<file path="config.mk">
export PLATFORM = asap7
export DESIGN_NAME = camera_capture_flat
export DESIGN_NICKNAME = d
export VERILOG_FILES = /design/src/rtl/camera_pkg.sv /design/src/rtl/camera_capture_if.sv /design/src/rtl/rgb444_to_rgb332.sv /design/src/rtl/camera_capture.sv /design/src/flat_wrapper.sv
export SDC_FILE = /design/constraint.sdc
export NUM_CORES = 1
export LEC_CHECK = 0
export ABC_AREA = 0
export BUFFER_PORTS_ARGS = -buffer_cell BUFx2_ASAP7_75t_R
export CAP_MARGIN = 10
export CORE_MARGIN = 2
export CORE_UTILIZATION = 60
export CORNER = WC
export DETAILED_ROUTE_END_ITERATION = 6
export GPL_ROUTABILITY_DRIVEN = 1
export PLACE_DENSITY = 0.92
export SKIP_LAST_GASP = 1
export SLEW_MARGIN = 20
export SYNTH_ARGS = -nofsm -noshare
export SYNTH_HDL_FRONTEND = slang
export SYNTH_SLANG_ARGS = --single-unit
export TNS_END_PERCENT = 30
</file>
<file path="constraint.sdc">
# times in ps, capacitances in fF
create_clock -name clk -period 530 [get_ports clk]
set_input_delay 79.5 -clock clk [delete_from_list [all_inputs] [get_ports clk]]
set_output_delay 79.5 -clock clk [all_outputs]
set_load 2 [all_outputs]
</file>
<file path="src/rtl/camera_pkg.sv">
// rtl/camera_pkg.sv - shared frame geometry, pixel field positions and capture state encoding
package camera_pkg;

    localparam int SCREEN_WIDTH  = 176;
    localparam int SCREEN_HEIGHT = 144;
    localparam int ADDR_W        = 15;

    // MSB of each colour field inside an RGB444 word {R,G,B}
    localparam int R444_MSB = 11;
    localparam int G444_MSB = 7;
    localparam int B444_MSB = 3;

    typedef logic [11:0] rgb444_t;
    typedef logic [7:0]  rgb332_t;

    typedef enum logic [1:0] {
        WAIT_VS  = 2'd0,
        IN_VS    = 2'd1,
        WAIT_ROW = 2'd2,
        ROW      = 2'd3
    } cap_state_t;

endpackage

</file>
<file path="src/rtl/camera_capture_if.sv">
// rtl/camera_capture_if.sv - camera byte stream in, frame-buffer write port out
interface camera_capture_if #(
    parameter int AW = camera_pkg::ADDR_W
);
    logic          vsync;
    logic          href;
    logic [7:0]    data;
    logic          w_en;
    logic [AW-1:0] write_address;
    logic [7:0]    pixel_data;
    logic          frame_done;
    logic          row_err;

    modport master (
        output vsync, href, data,
        input  w_en, write_address, pixel_data, frame_done, row_err
    );

    modport slave (
        input  vsync, href, data,
        output w_en, write_address, pixel_data, frame_done, row_err
    );
endinterface

</file>
<file path="src/rtl/rgb444_to_rgb332.sv">
// rtl/rgb444_to_rgb332.sv - truncating colour-depth reduction, keeps the top bits of each field
module rgb444_to_rgb332
    import camera_pkg::*;
(
    input  rgb444_t rgb444,
    output rgb332_t rgb332
);
    logic unused_lsbs;

    assign rgb332      = {rgb444[R444_MSB -: 3], rgb444[G444_MSB -: 3], rgb444[B444_MSB -: 2]};
    assign unused_lsbs = ^{rgb444[8], rgb444[4], rgb444[1:0]};
endmodule

</file>
<file path="src/rtl/camera_capture.sv">
// rtl/camera_capture.sv - pairs camera bytes into pixels and writes RGB332 into the frame buffer
module camera_capture
    import camera_pkg::*;
#(
    parameter int WIDTH  = SCREEN_WIDTH,
    parameter int HEIGHT = SCREEN_HEIGHT,
    parameter int ADDR_W = camera_pkg::ADDR_W
) (
    input  logic              clk,
    input  logic              rst,
    camera_capture_if.slave   bus
);
    localparam int XW = $clog2(WIDTH + 1);
    localparam int YW = $clog2(HEIGHT + 1);
    localparam logic [XW-1:0]     X_MAX    = XW'(WIDTH);
    localparam logic [XW-1:0]     X_LAST   = XW'(WIDTH - 1);
    localparam logic [YW-1:0]     Y_MAX    = YW'(HEIGHT);
    localparam logic [YW-1:0]     Y_LAST   = YW'(HEIGHT - 1);
    localparam logic [ADDR_W-1:0] ROW_STEP = ADDR_W'(WIDTH);

    logic              vs_q;
    logic              href_q;
    logic [7:0]        data_q;

    cap_state_t        state;
    logic [XW-1:0]     x;
    logic [YW-1:0]     y;
    logic [ADDR_W-1:0] row_base;
    logic              phase;
    logic [3:0]        r_nib;
    logic              row_err;

    logic              sched;
    logic [ADDR_W-1:0] sched_addr;
    rgb332_t           sched_pix;
    logic              sched_last;
    rgb332_t           pix332;

    logic              w_en;
    logic [ADDR_W-1:0] write_address;
    rgb332_t           pixel_data;
    logic              frame_done;

    rgb444_to_rgb332 u_conv (
        .rgb444 ({r_nib, data_q}),
        .rgb332 (pix332)
    );

    always_ff @(posedge clk or posedge rst) begin
        if (rst) begin
            vs_q   <= 1'b0;
            href_q <= 1'b0;
            data_q <= 8'h00;
        end else begin
            vs_q   <= bus.vsync;
            href_q <= bus.href;
            data_q <= bus.data;
        end
    end

    always_ff @(posedge clk or posedge rst) begin
        if (rst) begin
            state      <= WAIT_VS;
            x          <= '0;
            y          <= '0;
            row_base   <= '0;
            phase      <= 1'b0;
            r_nib      <= 4'h0;
            row_err    <= 1'b0;
            sched      <= 1'b0;
            sched_addr <= '0;
            sched_pix  <= '0;
            sched_last <= 1'b0;
        end else begin
            sched <= 1'b0;
            // VSYNC overrides every state, including a row ending in the same cycle
            if (vs_q) begin
                state    <= IN_VS;
                x        <= '0;
                y        <= '0;
                row_base <= '0;
                phase    <= 1'b0;
                row_err  <= 1'b0;
            end else begin
                unique case (state)
                    WAIT_VS: state <= WAIT_VS;
                    IN_VS:   state <= WAIT_ROW;
                    WAIT_ROW: begin
                        if (href_q) begin
                            r_nib <= data_q[3:0];
                            phase <= 1'b1;
                            state <= ROW;
                        end
                    end
                    ROW: begin
                        if (href_q) begin
                            if (!phase) begin
                                r_nib <= data_q[3:0];
                                phase <= 1'b1;
                            end else begin
                                phase <= 1'b0;
                                if (x == X_MAX) begin
                                    row_err <= 1'b1;
                                end else begin
                                    x <= x + 1'b1;
                                    if (y != Y_MAX) begin
                                        sched      <= 1'b1;
                                        sched_addr <= row_base + ADDR_W'(x);
                                        sched_pix  <= pix332;
                                        sched_last <= (x == X_LAST) && (y == Y_LAST);
                                    end
                                end
                            end
                        end else begin
                            if (phase)
                                row_err <= 1'b1;
                            phase <= 1'b0;
                            x     <= '0;
                            // x != 0 means this row produced at least one pixel
                            if (x != '0 && y != Y_MAX) begin
                                y        <= y + 1'b1;
                                row_base <= row_base + ROW_STEP;
                            end
                            state <= WAIT_ROW;
                        end
                    end
                    default: state <= WAIT_VS;
                endcase
            end
        end
    end

    always_ff @(posedge clk or posedge rst) begin
        if (rst) begin
            w_en          <= 1'b0;
            write_address <= '0;
            pixel_data    <= '0;
            frame_done    <= 1'b0;
        end else begin
            w_en       <= sched;
            frame_done <= sched & sched_last;
            if (sched) begin
                write_address <= sched_addr;
                pixel_data    <= sched_pix;
            end
        end
    end

    assign bus.w_en          = w_en;
    assign bus.write_address = write_address;
    assign bus.pixel_data    = pixel_data;
    assign bus.frame_done    = frame_done;
    assign bus.row_err       = row_err;

endmodule

</file>
<file path="src/flat_wrapper.sv">
// flat-port wrapper written by rule: the top's interface ports become plain ports
module camera_capture_flat import camera_pkg::*;
#(
    parameter int WIDTH  = SCREEN_WIDTH,
    parameter int HEIGHT = SCREEN_HEIGHT,
    parameter int ADDR_W = camera_pkg::ADDR_W
)
  (clk, rst, bus_vsync, bus_href, bus_data, bus_w_en, bus_write_address, bus_pixel_data, bus_frame_done, bus_row_err);
  camera_capture_if bus_i ();
  input  logic clk;
  input  logic rst;
  input wire logic [$bits(bus_i.vsync)-1:0] bus_vsync;
  input wire logic [$bits(bus_i.href)-1:0] bus_href;
  input wire logic [$bits(bus_i.data)-1:0] bus_data;
  output wire logic [$bits(bus_i.w_en)-1:0] bus_w_en;
  output wire logic [$bits(bus_i.write_address)-1:0] bus_write_address;
  output wire logic [$bits(bus_i.pixel_data)-1:0] bus_pixel_data;
  output wire logic [$bits(bus_i.frame_done)-1:0] bus_frame_done;
  output wire logic [$bits(bus_i.row_err)-1:0] bus_row_err;
  assign bus_i.vsync = bus_vsync;
  assign bus_i.href = bus_href;
  assign bus_i.data = bus_data;
  assign bus_w_en = bus_i.w_en;
  assign bus_write_address = bus_i.write_address;
  assign bus_pixel_data = bus_i.pixel_data;
  assign bus_frame_done = bus_i.frame_done;
  assign bus_row_err = bus_i.row_err;
  camera_capture #(.WIDTH(WIDTH), .HEIGHT(HEIGHT), .ADDR_W(ADDR_W)) u_core (.clk(clk), .rst(rst), .bus(bus_i));
endmodule
</file>
Yosys cells after proc, flatten, opt, wreduce, memory -nomap -nowiden
Index checks and enable logic that the tools add are counted.
{"block": "op_classes", "reduce_logical": 16, "n_eq_ne": 16, "n_mux": 38, "bitwise_logic": 3, "n_addsub": 4}
{"operator": "$mux W8", "count": 9}
{"operator": "$mux W15", "count": 4}
{"operator": "$eq A8 B8 Y1 const B", "count": 3}
{"operator": "$add A8 B1 Y8 const B", "count": 2}
{"operator": "$mux W1", "count": 16}
{"operator": "$add A15 B8 Y15", "count": 1}
{"operator": "$add A15 B8 Y15 const B", "count": 1}
{"operator": "$mux W4", "count": 3}
{"operator": "$ne A3 B2 Y1 const B", "count": 4}
{"operator": "$reduce_and A3 Y1", "count": 3}
{"operator": "$ne A8 B8 Y1 const B", "count": 1}
{"operator": "$pmux W2 S4", "count": 1}
{"operator": "$pmux W4 S2", "count": 1}
{"operator": "$reduce_bool A2 Y1", "count": 4}
{"operator": "$reduce_bool A8 Y1", "count": 1}
{"operator": "$mux W2", "count": 3}
{"operator": "$ne A2 B1 Y1 const B", "count": 3}
{"operator": "$reduce_and A6 Y1", "count": 1}
{"operator": "$reduce_and A5 Y1", "count": 1}
{"operator": "$eq A2 B2 Y1 const B", "count": 2}
{"operator": "$reduce_and A2 Y1", "count": 2}
{"operator": "$ne A3 B1 Y1 const B", "count": 1}
{"operator": "$reduce_bool A3 Y1", "count": 1}
{"operator": "$eq A2 B1 Y1 const B", "count": 1}
{"operator": "6 further kinds", "count": 8}
{"block": "totals", "ff_bits": 99, "out_inout_bits": 26, "inputBits": 12, "elab_cells": 95}

Depth between registers and ports, before layout
Gate-level depths: netlist of the first run.
{"block": "depth", "ltp_word": 7, "ltp_mapped": 9, "ltp_nobuf": 7}

Cells and area by module
A second synthesis of the first run with hierarchy kept.
{"block": "unflattened", "cells_unflattened": 472, "area_unflattened_um2": 70.115}
{"mod": "camera_capture", "n_inst": 1, "seq_area_each_um2": 36.013, "cells_each": 464, "area_per_inst_um2": 69.532}
{"mod": "rgb444_to_rgb332", "n_inst": 1, "seq_area_each_um2": 0.000, "cells_each": 8, "area_per_inst_um2": 0.583}

Worst setup path after synthesis of the first run
Ideal clock, no wire load.
{"block": "synth_timing", "path_kind": "reg2reg", "from": "register u_core.x[2]", "to": "register u_core.y[2]", "n_path_buf": 3, "t_arrival_ps": 426.2, "setup_slack_ps": 70.8, "required_ps": 497.0, "path_stages_with_launch": 9, "period_less_slack_ps": 459.2, "setup_time_ps": 33.0, "path_cell_list": "DFFASRHQNx1 > AND4x1 > AND5x1 > AO21x2 > AO21x1 > BUFx6f > BUFx6f > OA211x2 > BUFx3"}
{"block": "synth_via", "elab_chain_len": 4}
{"item": "from (decl)", "line": "camera_capture.sv:26", "rtl": "logic [XW-1:0] x;"}
{"item": "from (signal assigned)", "line": "camera_capture.sv:105", "rtl": "x <= x + 1'b1;"}
{"item": "$reduce_bool A8 Y1", "line": "camera_capture.sv:120", "rtl": "if (x != '0 && y != Y_MAX) begin"}
{"item": "$logic_and A1 B1 Y1", "line": "camera_capture.sv:120"}
{"item": "$reduce_bool A2 Y1 (no line)"}
{"item": "$reduce_and A3 Y1 (no line)"}
{"item": "to (signal assigned)", "line": "camera_capture.sv:121", "rtl": "y <= y + 1'b1;"}
{"item": "to (decl)", "line": "camera_capture.sv:27", "rtl": "logic [YW-1:0] y;"}
No other way between the ends.
A chain may end at the register's enable or synchronous reset.

Final worst setup path of the first run
{"block": "layout_timing", "from": "register u_core.x[0]", "to": "register u_core.sched_pix[1]"}
{"block": "layout_via", "elab_chain_len": 3}
{"item": "$eq A8 B8 Y1", "line": "camera_capture.sv:102", "rtl": "if (x == X_MAX) begin"}
{"item": "$not A1 Y1 (no line)"}
{"item": "$reduce_and A6 Y1 (no line)"}
{"item": "to (signal assigned)", "line": "camera_capture.sv:109", "rtl": "sched_pix <= pix332;"}
{"item": "to (decl)", "line": "camera_capture.sv:35", "rtl": "rgb332_t sched_pix;"}
No other way between the ends.

==> results of run 1 <==
## power groups by stage
stage                clock, W  combinational, W  sequential (W)
detailed placement          0         0.0000741        0.000161
finish              0.0000865         0.0000750        0.000157
global placement            0         0.0000725        0.000160
global route        0.0000930         0.0000803        0.000158
CTS                 0.0000873         0.0000759        0.000157
floorplan                   0         0.0000578        0.000159
## metrics by stage
step / cell area (um^2) / hold WS [ps] / worst slack (ps) / utilization, % / power [W]
final: 75.5 / 12.8 / 26.4 / 73.3 / 0.000318
after global routing: 75.5 / 1.67 / 14.4 / 73.3 / 0.000332
after CTS: 75.5 / 10.6 / 31.5 / 73.3 / 0.000320
after detailed placement: 72.6 / 85.4 / 47.2 / 70.5 / 0.000235
after global placement: 72.6 / 84.5 / 53.7 / 70.5 / 0.000233
after floorplan: 69.1 / 60.6 / 21.5 / - / 0.000217
## worst paths after layout
kind                                     start                     endpoint  cells after the start
hold / removal                             rst  u_core.bus.write_address[2]                      2
max in group asynchronous                  rst     u_core.bus.pixel_data[1]                      3
setup / recovery                   u_core.x[0]          u_core.sched_pix[1]                      8
hold reg to reg            u_core.sched_pix[2]          u_core.sched_pix[2]                      1
setup reg to reg                   u_core.x[0]          u_core.sched_pix[1]                      8
min in group clk                   bus_data[1]             u_core.data_q[1]                      3
## layout make-up
| type | count | area (um^2) |
|---|---|---|
| Timing Repair Buffer | 75 | 5.54 |
| Multi-Input combinational cell | 240 | 24.7 |
| Inverter | 55 | 2.48 |
| Clock inverter | 5 | 0.700 |
| Sequential cell | 92 | 34.9 |
| Tie cell | 92 | 4.02 |
| Fill cell | 459 | 27.5 |
| Clock buffer | 11 | 1.06 |
| Tap cell | 74 | 2.16 |
## cell usage after synthesis
cell,count
BUFx6f_ASAP7_75t_R,5
AND4x1_ASAP7_75t_R,1
OAI21x1_ASAP7_75t_R,21
INVx2_ASAP7_75t_R,2
AND4x2_ASAP7_75t_R,1
XNOR2x2_ASAP7_75t_R,8
AO21x1_ASAP7_75t_R,17
NOR3x1_ASAP7_75t_R,1
OA21x2_ASAP7_75t_R,38
AND5x1_ASAP7_75t_R,3
AO21x2_ASAP7_75t_R,1
OR4x1_ASAP7_75t_R,4
AOI221x1_ASAP7_75t_R,1
NOR2x1_ASAP7_75t_R,7
AOI21x1_ASAP7_75t_R,14
AND2x2_ASAP7_75t_R,25
BUFx2_ASAP7_75t_R,20
OR4x2_ASAP7_75t_R,1
OAI22x1_ASAP7_75t_R,1
XOR2x2_ASAP7_75t_R,5
BUFx3_ASAP7_75t_R,10
OR3x1_ASAP7_75t_R,18
OR5x1_ASAP7_75t_R,3
TIEHIx1_ASAP7_75t_R,1
DFFASRHQNx1_ASAP7_75t_R,92
OA211x2_ASAP7_75t_R,14
OR2x2_ASAP7_75t_R,8
OR2x6_ASAP7_75t_R,1
MAJx2_ASAP7_75t_R,1
NAND2x1_ASAP7_75t_R,31
OA22x2_ASAP7_75t_R,1
AND3x1_ASAP7_75t_R,14
INVx1_ASAP7_75t_R,53
## registers in the layout (all words and copies together), names as in the netlist, 2 cells and up
signal,flops
u_core.bus.pixel_data,8
u_core.y,8
u_core.state,2
u_core.sched_addr,15
u_core.r_nib,3
u_core.bus.write_address,15
u_core.data_q,6
u_core.x,8
u_core.sched_pix,8
u_core.row_base,11
## cell families (layout without fill, tap and decap cells)
family	count (synthesis)	count (layout)	share of synthesized area [%]
simple gates	118	118	16.6
compound gates	108	108	17.9
flops	92	92	53.6
buf+inv	90	146	8.44
xor+xnor	13	13	3.20
fa+ha+maj	1	1	0.202
other cells	1	92	0.0672
## worst max-delay path, stage by stage (launching register included)
cell	delay (ps)
DFFASRHQNx1_ASAP7_75t_R	104
AND4x1_ASAP7_75t_R	56
AND4x2_ASAP7_75t_R	60
OR4x2_ASAP7_75t_R	42
OR2x6_ASAP7_75t_R	48
INVx2_ASAP7_75t_R	48
BUFx2_ASAP7_75t_R	55
AND2x2_ASAP7_75t_R	35
AOI21x1_ASAP7_75t_R	18
## layer usage
metal / part of all wire (%) / vias to the layer above / wire (um)
M1: - / 1565 / -
M2: 38 / 2214 / 377
M3: 52 / 214 / 512
M4: 8.7 / 23 / 86
M5: 1.6 / 0 / 16
M6: 0 / 0 / 0
M7: 0 / - / 0
==> impl_metrics.sql, run 1 <==
INSERT INTO impl_metrics (metric_group, metric, value, unit) VALUES
('power', 'max-vdd-ir-drop', '2.88', 'mV'),
('routing', 'finalWirelength', '991', 'um'),
('clock_tree', 'hold_buffers', '16', ''),
('clock_tree', 'clock_sink_count', '92', ''),
('finish', 'most-common-layout-cells', '92 x DFFASRHQNx1_ASAP7_75t_R, 92 x TIEHIx1_ASAP7_75t_R, 83 x BUFx2_ASAP7_75t_R', ''),
('logic_synthesis', 'ys_seq_elements', '92', ''),
('floorplan', 'initial_core_util', '63.2', '%'),
('grt', 'grt_busiest_layer', 'M2', ''),
('sta', 'timing.final.max_slew_violations', '0', ''),
('placed_design', 'place.gp.congestion', '0.547', ''),
('clock_tree', 'cts_post_setup_buffers_inserted', '0', ''),
('power', 'internal_power', '0.000211', 'W'),
('routing', 'dr_total_vias', '4016', ''),
('worst_setup_path', 'worst_ep_required_time', '603', 'ps'),
('grt', 'grtUsagem2', '13.9', '%'),
('grt', 'first_pass_grt_wire_length', '1.70', 'mm'),
('worst_setup_path', 'kind_of_end_point_of_the_critical_path', 'flop', ''),
('finish', 'fin_nets', '577', ''),
('worst_setup_path', 'timing_worst_setup_path_type', 'flop to flop', ''),
('sta', 'max_slew.worst_pin.slew', '207', 'ps'),
('sta', 'period_minus_slack', '504', 'ps'),
('logic_synthesis', 'synth_area_leaders', 'DFFASRHQNx1_ASAP7_75t_R 54%, OA21x2_ASAP7_75t_R 6.0%, NAND2x1_ASAP7_75t_R 4.2%', ''),
('logic_synthesis', 'synth.largest_area_cell', 'DFFASRHQNx1_ASAP7_75t_R', ''),
('logic_synthesis', 'netlist.area_leader.share', '53.6', '%'),
('sta', 'final.setup_skew', '12.6', 'ps'),
('grt', 'grt_pass1_vias', '3670', ''),
('clock_tree', 'cts_root_buffer', 'BUFx2_ASAP7_75t_R', ''),
('run_status', 'status', 'complete, no violations', ''),
('power', 'share_comb_of_total_power', '23.6', '%'),
('worst_setup_path', 'start_kind', 'flop', ''),
('floorplan', 'die_height', '14.4', 'um'),
('power', 'switching_share', '33.6', '%'),
('worst_hold_path', 'worst_hold_path_type', 'primary input to async pin', ''),
('finish', 'share_of_post_route_cells_with_drive_strength_above_1', '34.7', '%'),
('worst_setup_path', 'critical_path_data_arrival_time', '577', 'ps'),
('clock_tree', 'cts-resized-gates', '0', ''),
('worst_setup_path', 'worstPathMaxFanout', '20', ''),
('grt', 'grt_remaining_overflow', '0', ''),
('sta', 'rsz0062_at_grt', 'false', ''),
('logic_synthesis', 'ys_types', '33', ''),
('power', 'power_frac_clock', '27.2', '%'),
('floorplan', 'io-pin-count', '38', ''),
('logic_synthesis', 'avgSynthCellArea', '0.154', 'um^2'),
('sta', 'timing.setup.tns', '0', 'ps'),
('clock_tree', 'worst_setup_hold_path_clk_slew', '73', 'ps'),
('finish', 'areaGrowthSynthToFinish', '16.0', '%'),
('routing', 'initialDrtViolationCount', '106', ''),
('routing', 'detail_route.drc_violations', '0', ''),
('floorplan', 'die_x', '14.4', 'um'),
('sta', 'worst_slew_margin_rel', '35.2', '%'),
('power', 'p_per_cell_area', '4210', 'nW/um^2'),
('worst_setup_path', 'worst_case_register_to_register_setup_slack', '26', 'ps'),
('logic_synthesis', 'syn-cell-area', '65.1', 'um^2'),
('power', 'power.net_switching', '0.000107', 'W'),
('clock_tree', 'clock_tree_from_tritoncts', 'done', ''),
('finish', 'layout.cells.non_filler', '644', ''),
('routing', 'ant_nets', '0', ''),
('sta', 'timing.final.hold_violations', '0', ''),
('floorplan', 'area_of_the_core', '103', 'um^2'),
('grt', 'groute.layer.m4.usage', '1.93', '%'),
('grt', 'grtUsageTotal', '5.98', '%'),
('clock_tree', 'cts-buffers-inserted', '9', ''),
('clock_tree', 'clk-insertion-delay-late', '105', 'ps'),
('sta', 'clock.fmax', '1990', 'MHz'),
('sta', 'fin_crit_sh', '95.0', '%'),
('logic_synthesis', 'synth-seq-area-share', '53.6', '%'),
('placed_design', 'port_buf_inserts', '35', ''),
('placed_design', 'hpwl', '759', 'um'),
('floorplan', 'placement_rows', '37', ''),
('finish', 'antenna-diode-count', '0', ''),
('clock_tree', 'cts.path.max_buffers', '2', '');
No activity file was read; power rests on OpenSTA's default activity.
==> inputs of run 2 (changes only) <==
--- a/config.mk
+++ b/config.mk
@@ -5,7 +5,7 @@
 export SDC_FILE = /design/constraint.sdc
 export NUM_CORES = 1
 export LEC_CHECK = 0
-export ABC_AREA = 0
+export ABC_AREA = 1
 export BUFFER_PORTS_ARGS = -buffer_cell BUFx2_ASAP7_75t_R
 export CAP_MARGIN = 10
 export CORE_MARGIN = 2
==> run 2 against run 1 <==
Highest routed layer unchanged. Via count rose by 13%. Clock power rose by 11%. Cell area grew 7.8%. Clock skew is 5.3 ps lower. Critical path depth unchanged. Core utilization fell by 1.3 points.
==> impl_metrics.sql, run 2 <==
INSERT INTO impl_metrics (metric_group, metric, value, unit) VALUES
('run_status', 'status', 'complete, no violations', ''),
('finish', 'regArea', '34.9', 'um^2'),
('clock_tree', 'cts_post_setup_buffers_inserted', '0', ''),
('sta', 'fin_crit_sh', '93.4', '%'),
('finish', 'antenna-diode-count', '0', ''),
('finish', 'largest_registers', 'u_core.bus.write_address: 15 flops, u_core.sched_addr: 15 flops, u_core.row_base: 11 flops', ''),
('clock_tree', 'cts_root_buffer', 'BUFx4_ASAP7_75t_R', ''),
('worst_setup_path', 'r2r.worst_path.cells', '8', ''),
('grt', 'first_pass_grt_wire_length', '1.98', 'mm'),
('sta', 'setup_viols_final', '0', ''),
('flow_run', 'cap_violations', '0', ''),
('worst_setup_path', 'worst_ep_required_time', '599', 'ps'),
('routing', 'finalWirelength', '1.18', 'mm'),
('logic_synthesis', 'avgSynthCellArea', '0.144', 'um^2'),
('clock_tree', 'cts-resized-gates', '0', ''),
('routing', 'drt_pass1_iterations', '4', ''),
('floorplan', 'area_of_the_core', '113', 'um^2'),
('worst_setup_path', 'start_kind', 'flop', ''),
('clock_tree', 'clk-insertion-delay-late', '96', 'ps'),
('floorplan', 'placement_rows', '39', ''),
('grt', 'grt_remaining_overflow', '0', ''),
('sta', 'timing.final.hold_violations', '0', ''),
('finish', 'share_of_post_route_cells_with_drive_strength_above_1', '20.0', '%'),
('finish', 'fin_nets', '642', ''),
('power', 'power_frac_clock', '27.6', '%'),
('power', 'share_comb_of_total_power', '27.5', '%'),
('finish', 'layout.core_utilization', '72.0', '%'),
('grt', 'grtUsageTotal', '6.79', '%'),
('clock_tree', 'worst_setup_hold_path_clk_slew', '46', 'ps'),
('sta', 'worst_slew_margin_rel', '35.7', '%'),
('worst_setup_path', 'worst_case_register_to_register_setup_slack', '35', 'ps'),
('logic_synthesis', 'synth_area_leaders', 'DFFASRHQNx1_ASAP7_75t_R 50%, OAI21x1_ASAP7_75t_R 9.1%, AO21x1_ASAP7_75t_R 8.0%', ''),
('grt', 'grt_busiest_layer', 'M3', ''),
('finish', 'layout.cells.non_filler', '713', ''),
('worst_setup_path', 'worstPathMaxFanout', '11', ''),
('clock_tree', 'clock_tree_from_tritoncts', 'done', ''),
('routing', 'mean_number_of_vias_per_cell', '6.36', ''),
('logic_synthesis', 'synthesis.yosys.warnings', '1', ''),
('power', 'p_per_cell_area', '4280', 'nW/um^2'),
('floorplan', 'die_x', '14.8', 'um'),
('power', 'max-vdd-ir-drop', '2.43', 'mV'),
('logic_synthesis', 'synth.largest_area_cell', 'DFFASRHQNx1_ASAP7_75t_R', ''),
('clock_tree', 'cts-buffers-inserted', '9', ''),
('logic_synthesis', 'number_of_instances_in_the_synthesized_netlist', '487', ''),
('power', 'internal_power', '0.000216', 'W'),
('routing', 'detail_route.drc_violations', '0', ''),
('worst_setup_path', 'r2r_end', 'u_core.sched_pix[5]', ''),
('sta', 'period_minus_slack', '495', 'ps'),
('grt', 'groute.layer.m4.usage', '1.75', '%'),
('placed_design', 'dpl.cell_count', '681', ''),
('logic_synthesis', 'async_reset_ff_share', '100', '%'),
('logic_synthesis', 'ys_types', '28', ''),
('grt', 'grtUsagem2', '14.5', '%'),
('worst_setup_path', 'critical_path_data_arrival_time', '564', 'ps'),
('clock_tree', 'cts_max_level', '3', ''),
('power', 'power.net_switching', '0.000132', 'W'),
('power', 'switching_share', '37.9', '%'),
('placed_design', 'port_buf_inserts', '35', ''),
('clock_tree', 'clock_sink_count', '92', ''),
('sta', 'timing.final.max_slew_violations', '0', ''),
('logic_synthesis', 'postSynth.topFlopCell', 'DFFASRHQNx1_ASAP7_75t_R', ''),
('worst_setup_path', 'worst_r2r_startpoint', 'u_core.y[4]', ''),
('power', 'static-leakage-power', '799', 'nW'),
('finish', 'areaGrowthSynthToFinish', '16.0', '%'),
('grt', 'grt_use_m3', '14.8', '%'),
('finish', 'most-common-layout-cells', '92 x DFFASRHQNx1_ASAP7_75t_R, 92 x TIEHIx1_ASAP7_75t_R, 69 x INVx1_ASAP7_75t_R', ''),
('finish', 'fill_cells', '460', ''),
('logic_synthesis', 'cell_types_with_the_highest_counts_after_synthesis', '92 x DFFASRHQNx1_ASAP7_75t_R, 70 x INVx1_ASAP7_75t_R, 64 x AO21x1_ASAP7_75t_R', ''),
('placed_design', 'place.gp.congestion', '0.554', ''),
('worst_setup_path', 'timing_worst_setup_path_type', 'flop to flop', ''),
('sta', 'timing.setup.tns', '0', 'ps'),
('floorplan', 'die_height', '14.8', 'um'),
('sta', 'final.setup_skew', '7.30', 'ps'),
('logic_synthesis', 'syn-cell-area', '70.2', 'um^2'),
('power', 'fin_total_pwr', '0.000349', 'W'),
('sta', 'max_slew.worst_pin.slew', '206', 'ps'),
('logic_synthesis', 'ys_seq_elements', '92', ''),
('finish', 'multiInputGateArea', '29.8', 'um^2'),
('power', 'power.sequential.fraction', '44.9', '%'),
('worst_setup_path', 'kind_of_end_point_of_the_critical_path', 'flop', ''),
('grt', 'grt_pass1_vias', '4317', ''),
('routing', 'drt-wirelength-per-cell', '1.65', 'um'),
('logic_synthesis', 'synth.most_common_cell', 'DFFASRHQNx1_ASAP7_75t_R', ''),
('routing', 'initialDrtViolationCount', '98', ''),
('grt', 'grt_max_degree', '58', ''),
('worst_hold_path', 'worst_hold_path_type', 'primary input to async pin', ''),
('logic_synthesis', 'synth-seq-area-share', '49.7', '%'),
('routing', 'dr_total_vias', '4532', ''),
('routing', 'ant_nets', '0', ''),
('sta', 'clock.fmax', '2020', 'MHz'),
('floorplan', 'design.die.area', '220', 'um^2'),
('floorplan', 'initial_core_util', '62.0', '%'),
('clock_tree', 'hold_buffers', '10', ''),
('clock_tree', 'cts.path.max_buffers', '2', ''),
('floorplan', 'io-pin-count', '38', ''),
('logic_synthesis', 'netlist.area_leader.share', '49.7', '%'),
('placed_design', 'hpwl', '862', 'um'),
('sta', 'rsz0062_at_grt', 'false', '');
==> run 2: cell types whose count changed after synthesis, moves of 7 or more <==
cell and change:
NOR2x1_ASAP7_75t_R +51, XOR2x2_ASAP7_75t_R +9, OA21x2_ASAP7_75t_R -30, OAI21x1_ASAP7_75t_R +34
AO21x1_ASAP7_75t_R +47, BUFx2_ASAP7_75t_R -7, OA211x2_ASAP7_75t_R -14, INVx1_ASAP7_75t_R +17
AND4x1_ASAP7_75t_R +7, AND2x2_ASAP7_75t_R -16
==> run 2: critical path: stages (launching register included) <==
cell and delay, ps:
DFFASRHQNx1_ASAP7_75t_R 116, INVx2_ASAP7_75t_R 37, AND4x1_ASAP7_75t_R 56, NAND2x1_ASAP7_75t_R 25, NAND2x1_ASAP7_75t_R 56, NOR2x2_ASAP7_75t_R 63
BUFx3_ASAP7_75t_R 62, NOR2x1_ASAP7_75t_R 22, AO21x1_ASAP7_75t_R 27
==> run 2: how the worst max path moves through the flow <==
stage	slack (ps)	endpoint	start
finish	35	u_core.sched_pix[5]	u_core.y[4]
global placement	51	u_core.sched_pix[5]	u_core.y[4]
global route	15	u_core.sched_pix[5]	u_core.y[4]
detailed placement	43	u_core.sched_pix[5]	u_core.y[4]
floorplan	22	u_core.bus.frame_done	rst
CTS	34	u_core.sched_pix[5]	u_core.y[4]
==> run 2: layer usage <==
layer,part of all wire (%),wire length [um]
M2,34,403
M3,54,632
M4,9.2,108
M5,2.6,31
M6,0,0
M7,0,0
==> run 2: cell type report <==
type / instances / share of cell area, %
multi-input combinational: 296 / 36.5
clock buffer: 10 / 1.38
tie: 92 / 4.94
sequential: 92 / 42.8
timing repair buffer: 65 / 6.05
tap: 78 / 2.79
inverter: 74 / 4.17
clock inverter: 6 / 1.29
==> run 2: logic make-up (layout without fill, tap and decap cells) <==
family          Yosys count  after routing  share of synthesized area, %
simple gates            139            139                          18.0
other cells               1             92                        0.0623
buf+inv                  98            155                          7.87
flops                    92             92                          49.7
xor+xnor                 17             17                          3.88
compound gates          140            140                          20.5
==> run 2: power groups by stage <==
stage	sequential [W]	combinational, W	clock, W
2_1_floorplan	0.000157	0.0000816	0
3_3_place_gp	0.000160	0.0000917	0
3_5_place_dp	0.000160	0.0000939	0
4_1_cts	0.000157	0.0000953	0.0000967
5_1_grt	0.000158	0.000101	0.000102
6_report	0.000157	0.0000960	0.0000961
==> run 2: through the flow <==
step | setup slack (ps) | hold WS (ps) | cell area, um^2
3_5_place_dp | 43.2 | 83.9 | 78.1
4_1_cts | 33.7 | 1.08 | 81.0
6_report | 34.9 | 17.7 | 81.4
3_3_place_gp | 50.6 | 83.1 | 78.1
5_1_grt | 14.6 | 21.7 | 81.4
2_1_floorplan | 21.5 | 60.6 | 74.2
==> inputs of run 3 (changes only) <==
--- a/config.mk
+++ b/config.mk
@@ -8,7 +8,6 @@
 export ABC_AREA = 1
 export BUFFER_PORTS_ARGS = -buffer_cell BUFx2_ASAP7_75t_R
 export CAP_MARGIN = 10
-export CORE_MARGIN = 2
 export CORE_UTILIZATION = 60
 export CORNER = WC
 export DETAILED_ROUTE_END_ITERATION = 6
==> run 3 against run 2 <==
Fmax increased by 0.99%. Register-to-register slack improved by 5 ps. Sequential share of layout area up 0.34 points. Critical path depth is the same. Cell count fell by 0.42%. Cell area shrank 0.79%. First-iteration DRC count fell by 8.2%. Critical path type unchanged.
==> impl_metrics.sql, run 3 (same netlist as run 2, synthesis figures left out) <==
INSERT INTO impl_metrics (metric_group, metric, value, unit) VALUES
('run_status', 'status', 'complete, no violations', ''),
('sta', 'clock.fmax', '2040', 'MHz'),
('power', 'fin_total_pwr', '0.000340', 'W'),
('placed_design', 'dpl-instance-area', '77.8', 'um^2'),
('sta', 'period_minus_slack', '490', 'ps'),
('sta', 'final.setup_skew', '7.71', 'ps'),
('placed_design', 'port_buf_inserts', '35', ''),
('clock_tree', 'cts_root_buffer', 'BUFx4_ASAP7_75t_R', ''),
('power', 'max-vdd-ir-drop', '3.06', 'mV'),
('routing', 'drt_pass1_iterations', '3', ''),
('worst_setup_path', 'worst_ep_required_time', '599', 'ps'),
('finish', 'layout.cell_area.non_filler', '80.8', 'um^2'),
('routing', 'm3_length', '614', 'um'),
('grt', 'grt_pass1_vias', '4244', ''),
('sta', 'setup_viols_final', '0', ''),
('floorplan', 'initial_core_util', '62.0', '%'),
('routing', 'wirelength_m2', '383', 'um'),
('grt', 'first_pass_grt_wire_length', '1.93', 'mm'),
('clock_tree', 'clock_tree_from_tritoncts', 'done', ''),
('sta', 'max_slew.worst_pin.slew', '215', 'ps'),
('worst_setup_path', 'worstPathMaxFanout', '33', ''),
('routing', 'dr_total_vias', '4537', ''),
('routing', 'finalWirelength', '1.14', 'mm'),
('worst_setup_path', 'timing_worst_setup_path_type', 'flop to flop', ''),
('floorplan', 'io-pin-count', '38', ''),
('sta', 'timing.final.hold_violations', '0', ''),
('placed_design', 'place.gp.congestion', '0.531', ''),
('finish', 'largest_registers', 'u_core.bus.write_address: 15 flops, u_core.sched_addr: 15 flops, u_core.row_base: 11 flops', ''),
('finish', 'antenna-diode-count', '0', ''),
('routing', 'wl_m4', '114', 'um'),
('power', 'static-leakage-power', '788', 'nW'),
('floorplan', 'die_height', '12.8', 'um'),
('floorplan', 'placement_rows', '39', ''),
('placed_design', 'dpl.cell_count', '678', ''),
('floorplan', 'design.die.area', '164', 'um^2'),
('clock_tree', 'clock_sink_count', '92', ''),
('sta', 'worst_slew_margin_rel', '32.8', '%'),
('clock_tree', 'cts-buffers-inserted', '9', ''),
('finish', 'layout.cells.non_filler', '710', ''),
('sta', 'fin_crit_sh', '92.5', '%'),
('clock_tree', 'cts_max_level', '3', ''),
('worst_setup_path', 'critical_path_data_arrival_time', '559', 'ps'),
('clock_tree', 'worst_setup_hold_path_clk_slew', '41', 'ps'),
('grt', 'grt_max_degree', '61', ''),
('sta', 'timing.final.max_slew_violations', '0', ''),
('floorplan', 'die_x', '12.8', 'um'),
('finish', 'most-common-layout-cells', '92 x DFFASRHQNx1_ASAP7_75t_R, 92 x TIEHIx1_ASAP7_75t_R, 69 x INVx1_ASAP7_75t_R', ''),
('power', 'p_per_cell_area', '4200', 'nW/um^2'),
('clock_tree', 'clk-insertion-delay-late', '97', 'ps'),
('sta', 'rsz0062_at_grt', 'false', ''),
('routing', 'mean_number_of_vias_per_cell', '6.39', ''),
('sta', 'timing.setup.tns', '0', 'ps'),
('flow_run', 'cap_violations', '0', ''),
('worst_setup_path', 'kind_of_end_point_of_the_critical_path', 'flop', ''),
('finish', 'share_of_post_route_cells_with_drive_strength_above_1', '19.8', '%'),
('finish', 'fin_nets', '639', ''),
('routing', 'detail_route.drc_violations', '0', ''),
('routing', 'drt-wirelength-per-cell', '1.61', 'um'),
('worst_hold_path', 'worst_hold_path_type', 'primary input to async pin', ''),
('worst_setup_path', 'start_kind', 'flop', ''),
('grt', 'grtUsageTotal', '8.90', '%'),
('floorplan', 'area_of_the_core', '113', 'um^2'),
('routing', 'initialDrtViolationCount', '90', ''),
('grt', 'grt_remaining_overflow', '0', ''),
('clock_tree', 'cts.path.max_buffers', '2', ''),
('routing', 'route.top_layer_used', 'M5', ''),
('routing', 'ant_nets', '0', ''),
('finish', 'areaGrowthSynthToFinish', '15.1', '%'),
('placed_design', 'hpwl', '814', 'um');
run 3: worst max-delay path, stage by stage (launching register included):
cell and delay [ps]:
DFFASRHQNx1_ASAP7_75t_R 115, INVx2_ASAP7_75t_R 38, AND4x1_ASAP7_75t_R 55, NAND2x1_ASAP7_75t_R 26, NAND2x1_ASAP7_75t_R 58, NOR2x2_ASAP7_75t_R 35, BUFx5_ASAP7_75t_R 70, NOR2x1_ASAP7_75t_R 27
AO21x1_ASAP7_75t_R 29
run 3: layout make-up:
class | instances | area (um^2)
clock inverters | 6 | 0.802
flip-flops and latches | 92 | 34.9
repair buffers | 62 | 4.65
tie cells | 92 | 4.02
multi-input cells | 296 | 29.8
clock buffers | 10 | 0.991
fillers | 479 | 32.4
well taps | 78 | 2.27
inverters | 74 | 3.40
run 3: power breakdown:
part	internal [W]	switching, W
Sequential	0.000138	0.0000187
Combinational	0.0000404	0.0000536
Clock	0.0000311	0.0000565
Total	0.000210	0.000129
run 3: path summary, 6_finish.rpt:
check	startpoint	to	slack, ps	cells after the start
min in group clk	bus_vsync	u_core.vs_q	29	3
max in group asynchronous	rst	u_core.row_base[7]	366	3
worst min register to register	u_core.sched_last	u_core.bus.frame_done	81	1
worst min-delay path	rst	u_core.bus.write_address[1]	21	2
worst max-delay path	u_core.y[4]	u_core.sched_addr[1]	40	8
worst max register to register	u_core.y[4]	u_core.sched_addr[1]	40	8
run 3: metrics by stage:
step	utilization [%]	worst slack (ps)	hold WS [ps]
global placement	68.8	43.2	83.0
finish	71.4	39.7	21.0
floorplan	-	21.5	60.6
detailed placement	68.8	30.8	84.8
global route	71.4	16.1	20.8
CTS	71.0	21.5	0.295
run 3: timing repair:
item	CTS	global route
setup endpoints to repair	0	2
hold endpoints to repair	8	6
setup buffers	0	0
hold buffers	10	6
gates resized for setup	0	1
run 3: metal layers:
metal | global-route usage, % | vias to the layer above
M1 | - | 1738
M2 | 19.7 | 2478
M3 | 18.7 | 290
M4 | 2.11 | 31
M5 | 3.11 | 0
M6 | 0 | 0
M7 | 0 | -
